File: src/rtl/fp_spi_pkg.sv
// Shared types and command constants for the front-panel SPI master.
package fp_spi_pkg;

  typedef enum logic [2:0] {
    ST_IDLE,
    ST_SETUP,
    ST_SHIFT1,
    ST_GAP,
    ST_SHIFT2,
    ST_RECOVER
  } state_e;

  localparam logic [7:0] WRITE_LED_PORT = 8'h01;
  localparam logic [7:0] WRITE_PWM_PORT = 8'h04;
  localparam logic [7:0] READ_CHIP_ID   = 8'h06;
  localparam logic [7:0] CHIP_ID        = 8'h71;

endpackage

File: src/rtl/fp_spi_clkgen.sv
// Half-period tick generator: a down-counter that fires on terminal count
// every CLKDIV enabled cycles and is reloaded while the phase is not running.
module fp_spi_clkgen
  import fp_spi_pkg::*;
#(
  parameter int CLKDIV = 2
) (
  input  logic clk,
  input  logic rst_n,
  input  logic en,
  input  logic reload,
  output logic tick
);

  localparam logic [7:0] RELOAD_VAL = 8'(CLKDIV - 1);

  logic [7:0] cnt_q, cnt_d;

  always_comb begin
    cnt_d = cnt_q;
    if (reload) begin
      cnt_d = RELOAD_VAL;
    end else if (en) begin
      cnt_d = (cnt_q == 8'd0) ? RELOAD_VAL : cnt_q - 8'd1;
    end
  end

  assign tick = en && !reload && (cnt_q == 8'd0);

  always_ff @(posedge clk or negedge rst_n) begin
    if (!rst_n) begin
      cnt_q <= 8'd0;
    end else begin
      cnt_q <= cnt_d;
    end
  end

endmodule

File: src/rtl/fp_spi_master.sv
// Front-panel SPI master (mode 0, LSB first): one START produces a command
// byte, an idle gap and a data byte; the data-phase MISO byte is returned.
//   state      | meaning
//   ST_IDLE    | waiting for START, SS high
//   ST_SETUP   | SS low, MOSI = CMD[0], SCLK low for one half-period
//   ST_SHIFT1  | 8 command bits
//   ST_GAP     | GAP_CLKS idle cycles, SS low, SCLK low
//   ST_SHIFT2  | 8 data bits, MISO captured
//   ST_RECOVER | SS high for one half-period, then DONE
module fp_spi_master
  import fp_spi_pkg::*;
#(
  parameter int CLKDIV   = 2,
  parameter int GAP_CLKS = 4
) (
  input  logic       CLK,
  input  logic       NRST,
  input  logic       START,
  input  logic [7:0] CMD,
  input  logic [7:0] WDATA,
  output logic       BUSY,
  output logic       DONE,
  output logic [7:0] RDATA,
  output logic       SCLK,
  output logic       MOSI,
  input  logic       MISO,
  output logic       SS
);

  localparam logic [7:0] GAP_M1 = 8'(GAP_CLKS - 1);

  state_e     state_q, state_d;
  logic [7:0] cmd_q, cmd_d, wdata_q, wdata_d;
  logic [7:0] rx_q, rx_d, rdata_q, rdata_d;
  logic [7:0] gap_q, gap_d;
  logic [2:0] bit_q, bit_d;
  logic       byte_q, byte_d;
  logic       busy_q, busy_d, done_q, done_d;
  logic       sclk_q, sclk_d, mosi_q, mosi_d, ss_q, ss_d;
  logic       tick, cg_reload;
  logic [7:0] tx_byte;

  assign cg_reload = (state_q == ST_IDLE) || (state_q == ST_GAP);

  fp_spi_clkgen #(.CLKDIV(CLKDIV)) u_clkgen (
    .clk    (CLK),
    .rst_n  (NRST),
    .en     (!cg_reload),
    .reload (cg_reload),
    .tick   (tick)
  );

  assign tx_byte = byte_q ? wdata_q : cmd_q;

  always_comb begin
    state_d = state_q;
    cmd_d   = cmd_q;
    wdata_d = wdata_q;
    rx_d    = rx_q;
    rdata_d = rdata_q;
    gap_d   = gap_q;
    bit_d   = bit_q;
    byte_d  = byte_q;
    busy_d  = busy_q;
    done_d  = 1'b0;
    sclk_d  = sclk_q;
    mosi_d  = mosi_q;
    ss_d    = ss_q;
    case (state_q)
      ST_IDLE: begin
        if (START) begin
          cmd_d   = CMD;
          wdata_d = WDATA;
          busy_d  = 1'b1;
          ss_d    = 1'b0;
          sclk_d  = 1'b0;
          mosi_d  = CMD[0];
          bit_d   = 3'd0;
          byte_d  = 1'b0;
          state_d = ST_SETUP;
        end
      end
      ST_SETUP: begin
        if (tick) begin
          sclk_d  = 1'b1;
          state_d = ST_SHIFT1;
        end
      end
      ST_SHIFT1, ST_SHIFT2: begin
        if (tick) begin
          if (sclk_q) begin
            // falling edge: capture MISO and present the next bit
            sclk_d = 1'b0;
            if (byte_q) rx_d = {MISO, rx_q[7:1]};
            if (bit_q != 3'd7) mosi_d = tx_byte[bit_q + 3'd1];
          end else if (bit_q != 3'd7) begin
            bit_d  = bit_q + 3'd1;
            sclk_d = 1'b1;
          end else begin
            bit_d = 3'd0;
            if (!byte_q) begin
              byte_d = 1'b1;
              mosi_d = wdata_q[0];
              if (GAP_CLKS == 0) begin
                sclk_d  = 1'b1;
                state_d = ST_SHIFT2;
              end else begin
                gap_d   = GAP_M1;
                state_d = ST_GAP;
              end
            end else begin
              ss_d    = 1'b1;
              state_d = ST_RECOVER;
            end
          end
        end
      end
      ST_GAP: begin
        if (gap_q == 8'd0) begin
          sclk_d  = 1'b1;
          state_d = ST_SHIFT2;
        end else begin
          gap_d = gap_q - 8'd1;
        end
      end
      ST_RECOVER: begin
        if (tick) begin
          done_d  = 1'b1;
          busy_d  = 1'b0;
          rdata_d = rx_q;
          state_d = ST_IDLE;
        end
      end
      default: state_d = ST_IDLE;
    endcase
  end

  always_ff @(posedge CLK or negedge NRST) begin
    if (!NRST) begin
      state_q <= ST_IDLE;
      cmd_q   <= 8'd0;
      wdata_q <= 8'd0;
      rx_q    <= 8'd0;
      rdata_q <= 8'd0;
      gap_q   <= 8'd0;
      bit_q   <= 3'd0;
      byte_q  <= 1'b0;
      busy_q  <= 1'b0;
      done_q  <= 1'b0;
      sclk_q  <= 1'b0;
      mosi_q  <= 1'b0;
      ss_q    <= 1'b1;
    end else begin
      state_q <= state_d;
      cmd_q   <= cmd_d;
      wdata_q <= wdata_d;
      rx_q    <= rx_d;
      rdata_q <= rdata_d;
      gap_q   <= gap_d;
      bit_q   <= bit_d;
      byte_q  <= byte_d;
      busy_q  <= busy_d;
      done_q  <= done_d;
      sclk_q  <= sclk_d;
      mosi_q  <= mosi_d;
      ss_q    <= ss_d;
    end
  end

  assign BUSY  = busy_q;
  assign DONE  = done_q;
  assign RDATA = rdata_q;
  assign SCLK  = sclk_q;
  assign MOSI  = mosi_q;
  assign SS    = ss_q;

endmodule

File: config.mk
export PLATFORM = ihp-sg13g2
export DESIGN_NAME = fp_spi_master
export DESIGN_NICKNAME = d
export VERILOG_FILES = /design/src/rtl/fp_spi_pkg.sv /design/src/rtl/fp_spi_clkgen.sv /design/src/rtl/fp_spi_master.sv
export SDC_FILE = /design/constraint.sdc
export NUM_CORES = 1
export LEC_CHECK = 0
export BUFFER_PORTS_ARGS = -buffer_cell sg13g2_buf_2
export CORE_ASPECT_RATIO = 2
export CORE_MARGIN = 20
export CORE_UTILIZATION = 38
export CTS_CLUSTER_SIZE = 5
export DETAILED_ROUTE_END_ITERATION = 8
export PLACE_DENSITY_LB_ADDON = 0.2
export SETUP_SLACK_MARGIN = 0.05
export SYNTH_ARGS = -nofsm -noshare
export SYNTH_HDL_FRONTEND = slang
export SYNTH_HIERARCHICAL = 1
export SYNTH_SLANG_ARGS = --single-unit
File: constraint.sdc
create_clock -name CLK -period 2.3 [get_ports CLK]
set_input_delay 0.115 -clock CLK [delete_from_list [all_inputs] [get_ports CLK]]
set_output_delay 0.115 -clock CLK [all_outputs]
set_load 0.005 [all_outputs]
==> flow_metrics.py, run 1 <==
metrics = {
    "routing": {
        "dr.pass1.iters": 4,
        "totalWireLength_microns": 9930,
        "wl_per_cell_microns": 26.7,
        "ant_nets": 0,
        "drc": 0,
        "drt-initial-drc-count": 152,
        "routed_via_density": 6.47,
        "vias": 2406,
    },
    "synth": {
        "ys_ff_latch": 60,
        "ys.warnings.count": 4,
        "yosysTopAreaCellShare": 0.532,
        "ys_seq_area_frac": 0.532,
        "syn-cell-area_sq_um": 5520,
        "synthTopCellsByArea": "dfrbpq_1, mux2_1, o21ai_1",
        "synth_nets": 319,
        "synth_cell_type_count": 32,
        "synthCells": 299,
        "post-synth-top-area-cell": "dfrbpq_1",
        "synth-main-ff-cell": "dfrbpq_1",
        "synth.avg_cell_area_sq_um": 18.5,
    },
    "power_and_ir_drop": {
        "power_density_nw_per_um2": 699,
        "leakage_nw": 508,
        "vdd.ir_drop.worst_mv": 4.63,
    },
    "final_layout": {
        "area_growth_pct": 22.3,
        "num-fill-cells": 813,
        "final_area_sq_um": 6760,
        "finish.utilization": 0.478,
        "drive_gt1_frac": 0.145,
        "n_antenna_cell": 0,
        "nets": 390,
    },
    "timing": {
        "skew_ns": 0.00493,
        "period_needed_ns": 2.01,
        "totalNegativeSetupSlack_ns": 0,
        "relSlewSlack": 0.882,
        "fin_crit_sh": 0.874,
        "rsz0062_at_grt": "false",
        "maxSlewViolCount": 0,
        "fanout_violations": 1,
        "setup_viol": 0,
        "tightest_slew_ns": 0.296,
        "setup_slack_ns": 0.289,
        "final_hold_viol_count": 0,
        "max_freq_ghz": 0.497,
    },
    "cts": {
        "htree_levels": 4,
        "cts_num_sinks": 60,
        "clk_latency_ns": 0.29,
        "clockBufferDepth": 2,
        "cts_root_buffer": "buf_8",
        "cts_setup_buffers": 0,
        "numCtsBuffers": 17,
        "path_clk_slew_ns": 0.03,
        "cts_tree": "done",
    },
    "flow_run": {
        "timing.max_cap.violations": 0,
    },
    "global_routing": {
        "grt_pass1_vias": 2303,
        "grt_pass1_wl_microns": 15500,
        "antenna_found_initial": 0,
        "grt_util_all_layers": 0.0554,
        "grt_max_degree": 17,
        "globalRouteOverflowTotal": 0,
    },
    "placement": {
        "pre_cts_slack_ns": 0.240,
        "place_area_sq_um": 5850,
        "io_buffers": 32,
        "dp_hpwl_microns": 7760,
        "gp_congestion": 0.511,
    },
    "floorplan": {
        "fp.coreArea_sq_um": 14100,
        "start_util": 0.391,
        "rows": 44,
        "tap_cells": 0,
        "dieArea_sq_um": 26400,
        "ios": 33,
        "die_h_microns": 210,
        "fp.dieW_microns": 125,
    },
    "worst_setup_path": {
        "crit_required_ns": 2.47,
        "r2r_slack_ns": 0.29,
        "cp_data_arrival_time_ns": 2.18,
        "cp_max_fo": 8,
        "path_class": "register to register",
        "cp-start-kind": "register",
        "crit_path_end_kind": "register",
    },
    "run_status": {
        "violations": "max-fanout violations",
        "status": "complete, but fails checks",
    },
    "min_path": {
        "hp-class": "input port to register",
    },
}
[report_power, final]
group / internal (mW) / switching [mW]
combinational: 0.559 / 0.681
clock: 1.04 / 0.381
sequential: 1.89 / 0.168
[worst max-delay path, stage by stage, from the launching register on]
cell and delay (ns):
dfrbpq_1 0.26, inv_1 0.12, and2_1 0.14, inv_1 0.09
nand4_1 0.19, nor3_2 0.15, buf_1 0.15, inv_1 0.06
nor4_1 0.15, buf_1 0.15, buf_1 0.21, mux2_1 0.20
[worst paths after layout]
kind / cells past startpoint / startpoint / endpoint
worst min register to register: 1 / gap_q[7] / gap_q[7]
max in group asynchronous: 3 / NRST / u_clkgen/cnt_q[3]
min in group asynchronous: 1 / NRST / wdata_q[0]
worst max register to register: 11 / state_q[2] / RDATA[1]
worst min-delay path: 2 / WDATA[3] / wdata_q[3]
worst max-delay path: 11 / state_q[2] / RDATA[1]
[metal layers]
layer | global-route usage | routed length (microns)
Metal5 | 0 | 0
Metal4 | 0.00159 | 457
Metal3 | 0.0673 | 3350
Metal2 | 0.165 | 6120
[synthesized netlist by cell type, types with 3 or more instances]
cell and count:
nand2_1 19, and3_1 4, nor2_1 21, nand3_1 14
a21oi_1 18, a21o_1 6, o21ai_1 25, inv_1 16
mux2_1 38, nand4_1 6, or4_1 3, dfrbpq_1 60
nor2b_1 7, buf_2 9, nor4_1 3, and2_1 7
buf_1 3, a22oi_1 7, xnor2_1 3, and4_1 4
buf_4 3, nand2b_1 9
[cells in the final DEF, fill, tap and decap left out]
master and instances:
nor2_1 21, buf_16 16, and4_1 4, nand2_1 19
a22oi_1 7, dfrbpq_1 60, xnor2_1 3, and2_2 1
or3_1 1, dlygate4sd3_1 8, inv_1 20, and2_1 7
a21o_1 6, nor4_1 3, nor3_1 1, buf_1 28
or4_1 3, a21oi_1 18, nand4_1 6, or2_1 1
buf_8 1, xor2_1 2, o21ai_1 25, nor3_2 1
nor2b_1 7, nor4_2 2, nor2_2 1, buf_2 32
and3_1 4, mux2_1 38, nand3b_1 2, nand3_1 14
nand2b_1 9, a221oi_1 1
[timing repair]
action | in CTS | in global routing
hold endpoints to repair | 1 | 7
endpoints found under the setup margin | 0 | 9
resized for setup | 0 | 1
hold buffers | 1 | 7
[area by class of cell]
class / instances / area [sq um] / share of cell area
Clock inverter: 4 / 21.8 / 0.00322
Multi-Input combinational cell: 207 / 2330 / 0.345
Clock buffer: 17 / 749 / 0.111
Timing Repair Buffer: 68 / 624 / 0.0924
Sequential cell: 60 / 2940 / 0.435
Inverter: 16 / 87.1 / 0.0129
[registers in the layout (all words and copies together) (netlist names), 3 cells and up]
register	count
RDATA	8
wdata_q	8
bit_q	3
gap_q	8
cmd_q	8
u_clkgen/cnt_q	8
state_q	3
rx_q	8
[stage by stage]
| step | total power [mW] | std cells | hold WS [ns] |
|---|---|---|---|
| 4_1_cts | 4.75 | 365 | 0.000958 |
| 6_report | 4.72 | 372 | 0.0183 |
| 3_5_place_dp | 3.30 | 343 | 0.287 |
| 2_1_floorplan | 2.97 | 299 | 0.212 |
| 5_1_grt | 4.98 | 372 | 0.000560 |
| 3_3_place_gp | 3.29 | 343 | 0.285 |
[cell families after synthesis]
kind of cell | after synthesis | synth area share
AO/OA/AOI/OAI | 57 | 0.101
XOR/XNOR | 5 | 0.0131
flip-flops | 60 | 0.532
AND/OR/NAND/NOR | 107 | 0.182
buffers and inverters | 32 | 0.0467
multiplexers | 38 | 0.125
Power figures use the tool's default switching activity.
==> run 2, diff against run 1 <==
--- a/config.mk
+++ b/config.mk
@@ -7,7 +7,6 @@
 export LEC_CHECK = 0
 export BUFFER_PORTS_ARGS = -buffer_cell sg13g2_buf_2
 export CORE_ASPECT_RATIO = 2
-export CORE_MARGIN = 20
 export CORE_UTILIZATION = 38
 export CTS_CLUSTER_SIZE = 5
 export DETAILED_ROUTE_END_ITERATION = 8
==> run 2 against run 1 <==
The flow still finishes with violations (max-fanout violations). Fmax up 4.5%. Critical path depth unchanged. Final area down 0.83%. Final cell count down 1.1%. Register-to-register slack better by 0.09 ns. Non-clock buffer count down 4. Clock power about the same. Sequential power about the same. Clock-buffer cell count unchanged. Combinational power about the same.
==> flow_metrics.py, run 2 (same netlist as run 1, synthesis figures left out) <==
metrics = {
    "worst_setup_path": {
        "path_class": "register to register",
        "cp_data_arrival_time_ns": 2.10,
        "r2r_slack_ns": 0.37,
        "cp-startpoint": "state_q[0]",
        "cp-start-kind": "register",
        "timing.rr.start": "state_q[0]",
        "cpPeakStageDelay_ns": 0.26,
        "crit_path_top_delay_cell": "dfrbpq_1",
        "cp_max_fo": 8,
        "cpMostUsedCell": "a21o_1",
        "cp_cell_sequence": "xnor2_1, and2_1, inv_1, nand4_1, nor3_2, buf_1, nand3b_1, a21o_1, a21oi_1, and3_1, a21o_1",
        "crit_required_ns": 2.47,
        "crit_path_end_kind": "register",
    },
    "timing": {
        "max_freq_ghz": 0.519,
        "totalNegativeSetupSlack_ns": 0,
        "final_hold_viol_count": 0,
        "tightest_slew_ns": 0.310,
        "rsz0062_at_grt": "false",
        "maxSlewViolCount": 0,
        "fanout_violations": 1,
        "fin_crit_sh": 0.837,
        "relSlewSlack": 0.876,
        "holdWs_ns": 0.0188,
        "skew_ns": 0.00812,
        "period_needed_ns": 1.93,
        "setup_viol": 0,
    },
    "floorplan": {
        "ios": 33,
        "fp.dieW_microns": 120,
        "die_h_microns": 205,
        "tap_cells": 0,
        "rows": 44,
        "fp.coreArea_sq_um": 14100,
        "start_util": 0.391,
        "dieArea_sq_um": 24700,
    },
    "cts": {
        "numCtsBuffers": 17,
        "clk_latency_ns": 0.29,
        "clockBufferDepth": 2,
        "cts_root_buffer": "buf_8",
        "cts_setup_buffers": 0,
        "htree_levels": 4,
        "path_clk_slew_ns": 0.03,
        "cts_num_sinks": 60,
        "cts_tree": "done",
    },
    "final_layout": {
        "area_growth_pct": 21.3,
        "drive_gt1_frac": 0.147,
        "nets": 386,
        "n_antenna_cell": 0,
        "final_common_cell": "dfrbpq_1",
        "final_cell_mix": "dfrbpq_1, mux2_1, buf_2",
    },
    "global_routing": {
        "grt_pass1_vias": 2352,
        "grt_max_degree": 17,
        "grt_pass1_wl_microns": 15700,
        "antenna_found_initial": 0,
        "globalRouteOverflowTotal": 0,
        "grt_util_all_layers": 0.0598,
    },
    "routing": {
        "ant_nets": 0,
        "routed_via_density": 6.24,
        "totalWireLength_microns": 9890,
        "drc": 0,
        "dr.pass1.iters": 4,
        "wl_per_cell_microns": 26.9,
        "vias": 2295,
        "drt-initial-drc-count": 191,
    },
    "flow_run": {
        "timing.max_cap.violations": 0,
    },
    "min_path": {
        "hp-class": "input port to register",
        "worstHoldStart": "CMD[5]",
    },
    "placement": {
        "io_buffers": 32,
        "gp_congestion": 0.493,
        "dp_hpwl_microns": 7740,
    },
    "power_and_ir_drop": {
        "leakage_nw": 504,
        "power_density_nw_per_um2": 698,
        "vdd.ir_drop.worst_mv": 12.0,
    },
    "run_status": {
        "status": "complete, but fails checks",
        "violations": "max-fanout violations",
    },
}
## run 2: cell count changes in the layout (fill, tap and decap cells not counted), sizes merged
| cell | delta |
|---|---|
| buf | -1 |
| dlygate4sd3 | -3 |
## run 2: final cells by class
type	instances	area [sq um]
Timing Repair Buffer	64	568
Clock inverter	4	21.8
Fill cell	850	7430
Clock buffer	17	749
Inverter	16	87.1
Sequential cell	60	2940
Multi-Input combinational cell	207	2330
## run 2: worst paths after layout
check,endpoint,cells past startpoint
worst max-delay path,bit_q[1],11
worst min-delay path,cmd_q[5],2
worst max register to register,bit_q[1],11
worst min register to register,gap_q[7],1
max in group asynchronous,SS,4
min in group asynchronous,rx_q[6],1
## run 2: critical path, delay by kind of cell, from the launching register on
| kind | cells | cell delay, ns |
|---|---|---|
| simple gates | 5 | 0.79 |
| compound gates | 3 | 0.40 |
| flops | 1 | 0.26 |
| buf+inv | 2 | 0.25 |
| xor+xnor | 1 | 0.10 |
## run 2: report_power, final
group          switching (mW)  internal, mW
Clock                   0.380          1.04
Combinational           0.663         0.547
Sequential              0.169          1.87
## run 2: what timing repair did
| action | in CTS | in global routing |
|---|---|---|
| gates resized for setup | 0 | 1 |
| endpoints found under the setup margin | 0 | 1 |
| hold endpoints to repair | 4 | 1 |
| hold buffers | 4 | 1 |
## run 2: metrics by stage
stage | worst slack, ns | power, mW | std cells | instance area [sq um] | utilization
after floorplan | 0.378 | 2.97 | 299 | 5520 | -
after global placement | 0.418 | 3.26 | 342 | 5840 | 0.413
after detailed placement | 0.325 | 3.26 | 342 | 5840 | 0.413
after CTS | 0.310 | 4.71 | 367 | 6680 | 0.472
after global routing | 0.129 | 4.93 | 368 | 6700 | 0.474
final | 0.375 | 4.68 | 368 | 6700 | 0.474
## run 2: metal layers
metal	global-route usage	wire (microns)	vias up
Metal1	-	-	1243
Metal2	0.177	6170	993
Metal3	0.0709	3180	57
Metal4	0.00278	525	2
Metal5	0	12	-
==> run 3, diff against run 2 <==
==> constraint.sdc (replaced) <==
create_clock -name CLK -period 1.9 [get_ports CLK]
set_input_delay 0.095 -clock CLK [delete_from_list [all_inputs] [get_ports CLK]]
set_output_delay 0.095 -clock CLK [all_outputs]
set_load 0.005 [all_outputs]
==> run 3 against run 2 <==
The run still ends with max-fanout violations unresolved. Final cell count up 5.7%. Combinational power up 31%. Sequential power up 21%. Clock skew down 0.0047 ns. Die area unchanged. Core utilization up 2.1 points. Sequential share of layout area down 1.8 points. Worst setup slack worse by 0.20 ns.
==> flow_metrics.py, run 3 (same netlist as run 1, synthesis figures left out) <==
metrics = {
    "cts": {
        "clk_latency_ns": 0.29,
        "numCtsBuffers": 17,
        "cts_num_sinks": 60,
        "htree_levels": 4,
        "path_clk_slew_ns": 0.03,
        "cts_root_buffer": "buf_8",
        "cts_tree": "done",
        "clockBufferDepth": 2,
    },
    "routing": {
        "wirelength_metal2_microns": 6270,
        "drc": 0,
        "dr.pass1.iters": 4,
        "drt-initial-drc-count": 167,
        "routed_via_density": 6.21,
        "wl_metal3_microns": 3430,
        "wl_per_cell_microns": 25.5,
        "ant_nets": 0,
        "dr_wl_metal4_microns": 229,
        "vias": 2414,
        "totalWireLength_microns": 9930,
    },
    "final_layout": {
        "area_growth_pct": 26.7,
        "final_cell_mix": "dfrbpq_1, mux2_1, buf_1",
        "final_area_sq_um": 7000,
        "num-fill-cells": 818,
        "n_antenna_cell": 0,
        "drive_gt1_frac": 0.162,
        "nets": 407,
        "final_common_cell": "dfrbpq_1",
        "final_cells": 389,
        "finish.utilization": 0.495,
    },
    "placement": {
        "post-place-cells": 346,
        "io_buffers": 32,
        "gp_congestion": 0.492,
        "place_area_sq_um": 5880,
        "pre_cts_slack_ns": 0.0396,
        "dp_hpwl_microns": 7440,
    },
    "floorplan": {
        "die_h_microns": 205,
        "dieArea_sq_um": 24700,
        "tap_cells": 0,
        "rows": 44,
        "fp.coreArea_sq_um": 14100,
        "fp.dieW_microns": 120,
        "ios": 33,
        "start_util": 0.391,
    },
    "power_and_ir_drop": {
        "internal_power_mw": 4.26,
        "leakage_nw": 493,
        "combPwrFrac": 0.274,
        "total_power_mw": 5.80,
        "vdd.ir_drop.worst_mv": 10.5,
        "p_sw_mw": 1.53,
        "power.share.clock": 0.299,
        "pwr-share-seq": 0.427,
        "swShare": 0.264,
        "power_density_nw_per_um2": 828,
    },
    "worst_setup_path": {
        "crit_required_ns": 2.06,
        "cpMostUsedCell": "buf_1",
        "cp_data_arrival_time_ns": 1.89,
        "cp_num_buf_inv": 3,
        "crit_family": "simple AND/OR/NAND/NOR gates",
        "timing.rr.start": "state_q[0]",
        "cp_max_fo": 6,
        "cp_cell_sequence": "xnor2_1, and2_1, inv_2, nand4_1, nor3_2, buf_1, nand3b_1, a21o_1, a21oi_2, buf_1, nand2b_1, o21ai_1",
        "cp-start-kind": "register",
        "crit_path_end_kind": "register",
        "crit_path_top_delay_cell": "dfrbpq_2",
        "cpPeakStageDelay_ns": 0.20,
        "path_class": "register to register",
        "cp-startpoint": "state_q[0]",
    },
    "timing": {
        "fin_crit_sh": 0.909,
        "period_needed_ns": 1.73,
        "fanout_violations": 1,
        "relSlewSlack": 0.873,
        "totalNegativeSetupSlack_ns": 0,
        "setup_viol": 0,
        "max_freq_ghz": 0.579,
        "tightest_slew_ns": 0.318,
        "holdWs_ns": 0.0185,
        "maxSlewViolCount": 0,
        "rsz0062_at_grt": "false",
        "setup_slack_ns": 0.172,
        "skew_ns": 0.00338,
        "final_hold_viol_count": 0,
    },
    "min_path": {
        "worstHoldStart": "CMD[0]",
        "hp-class": "input port to register",
    },
    "global_routing": {
        "antenna_found_initial": 0,
        "grt_max_degree": 17,
        "grt_pass1_vias": 2489,
        "grt_util_all_layers": 0.0603,
        "grt_pass1_wl_microns": 16000,
        "globalRouteOverflowTotal": 0,
    },
    "flow_run": {
        "timing.max_cap.violations": 0,
    },
    "run_status": {
        "violations": "max-fanout violations",
        "status": "complete, but fails checks",
    },
}
## run 3: cell count changes in the layout (fill, tap and decap cells not counted), sizes merged
| cell | previous run | this run |
|---|---|---|
| buf | 76 | 85 |
| dlygate4sd3 | 5 | 17 |
## run 3: path summary, 6_finish.rpt
kind,slack (ns),cells after the start,end
max,0.17,12,bit_q[2]
min,0.02,2,cmd_q[0]
max reg2reg,0.17,12,bit_q[2]
min reg2reg,0.29,1,gap_q[7]
max in group asynchronous,1.03,4,gap_q[3]
min in group asynchronous,0.36,2,rx_q[7]
## run 3: per-layer routing
metal | track usage | share of wire | vias to the layer above
Metal5 | 0 | 0 | -
Metal4 | 0 | 0.023 | 0
Metal3 | 0.0750 | 0.35 | 36
Metal2 | 0.177 | 0.63 | 1092
Metal1 | - | - | 1286
## run 3: layout make-up
cell class,count,area [sq um],area share
Multi-Input combinational cell,207,2360,0.337
Sequential cell,60,2940,0.420
Clock buffer,17,749,0.107
Timing Repair Buffer,85,838,0.120
Clock inverter,4,21.8,0.00311
Inverter,16,88.9,0.0127
## run 3: power groups by stage
stage | clock network [mW] | registers, mW | logic, mW
after floorplan | 0 | 2.42 | 1.18
after global placement | 0 | 2.49 | 1.51
after detailed placement | 0 | 2.49 | 1.52
after CTS | 1.76 | 2.48 | 1.57
after global routing | 1.81 | 2.51 | 1.78
final | 1.73 | 2.47 | 1.59
## run 3: what timing repair did
action                                  in CTS  in global routing
hold buffers                                17                  0
endpoints found under the setup margin       4                 32
hold endpoints to repair                    18                  0
setup buffers                                2                  3
gates resized for setup                      0                  9
pin swaps                                    1                  6
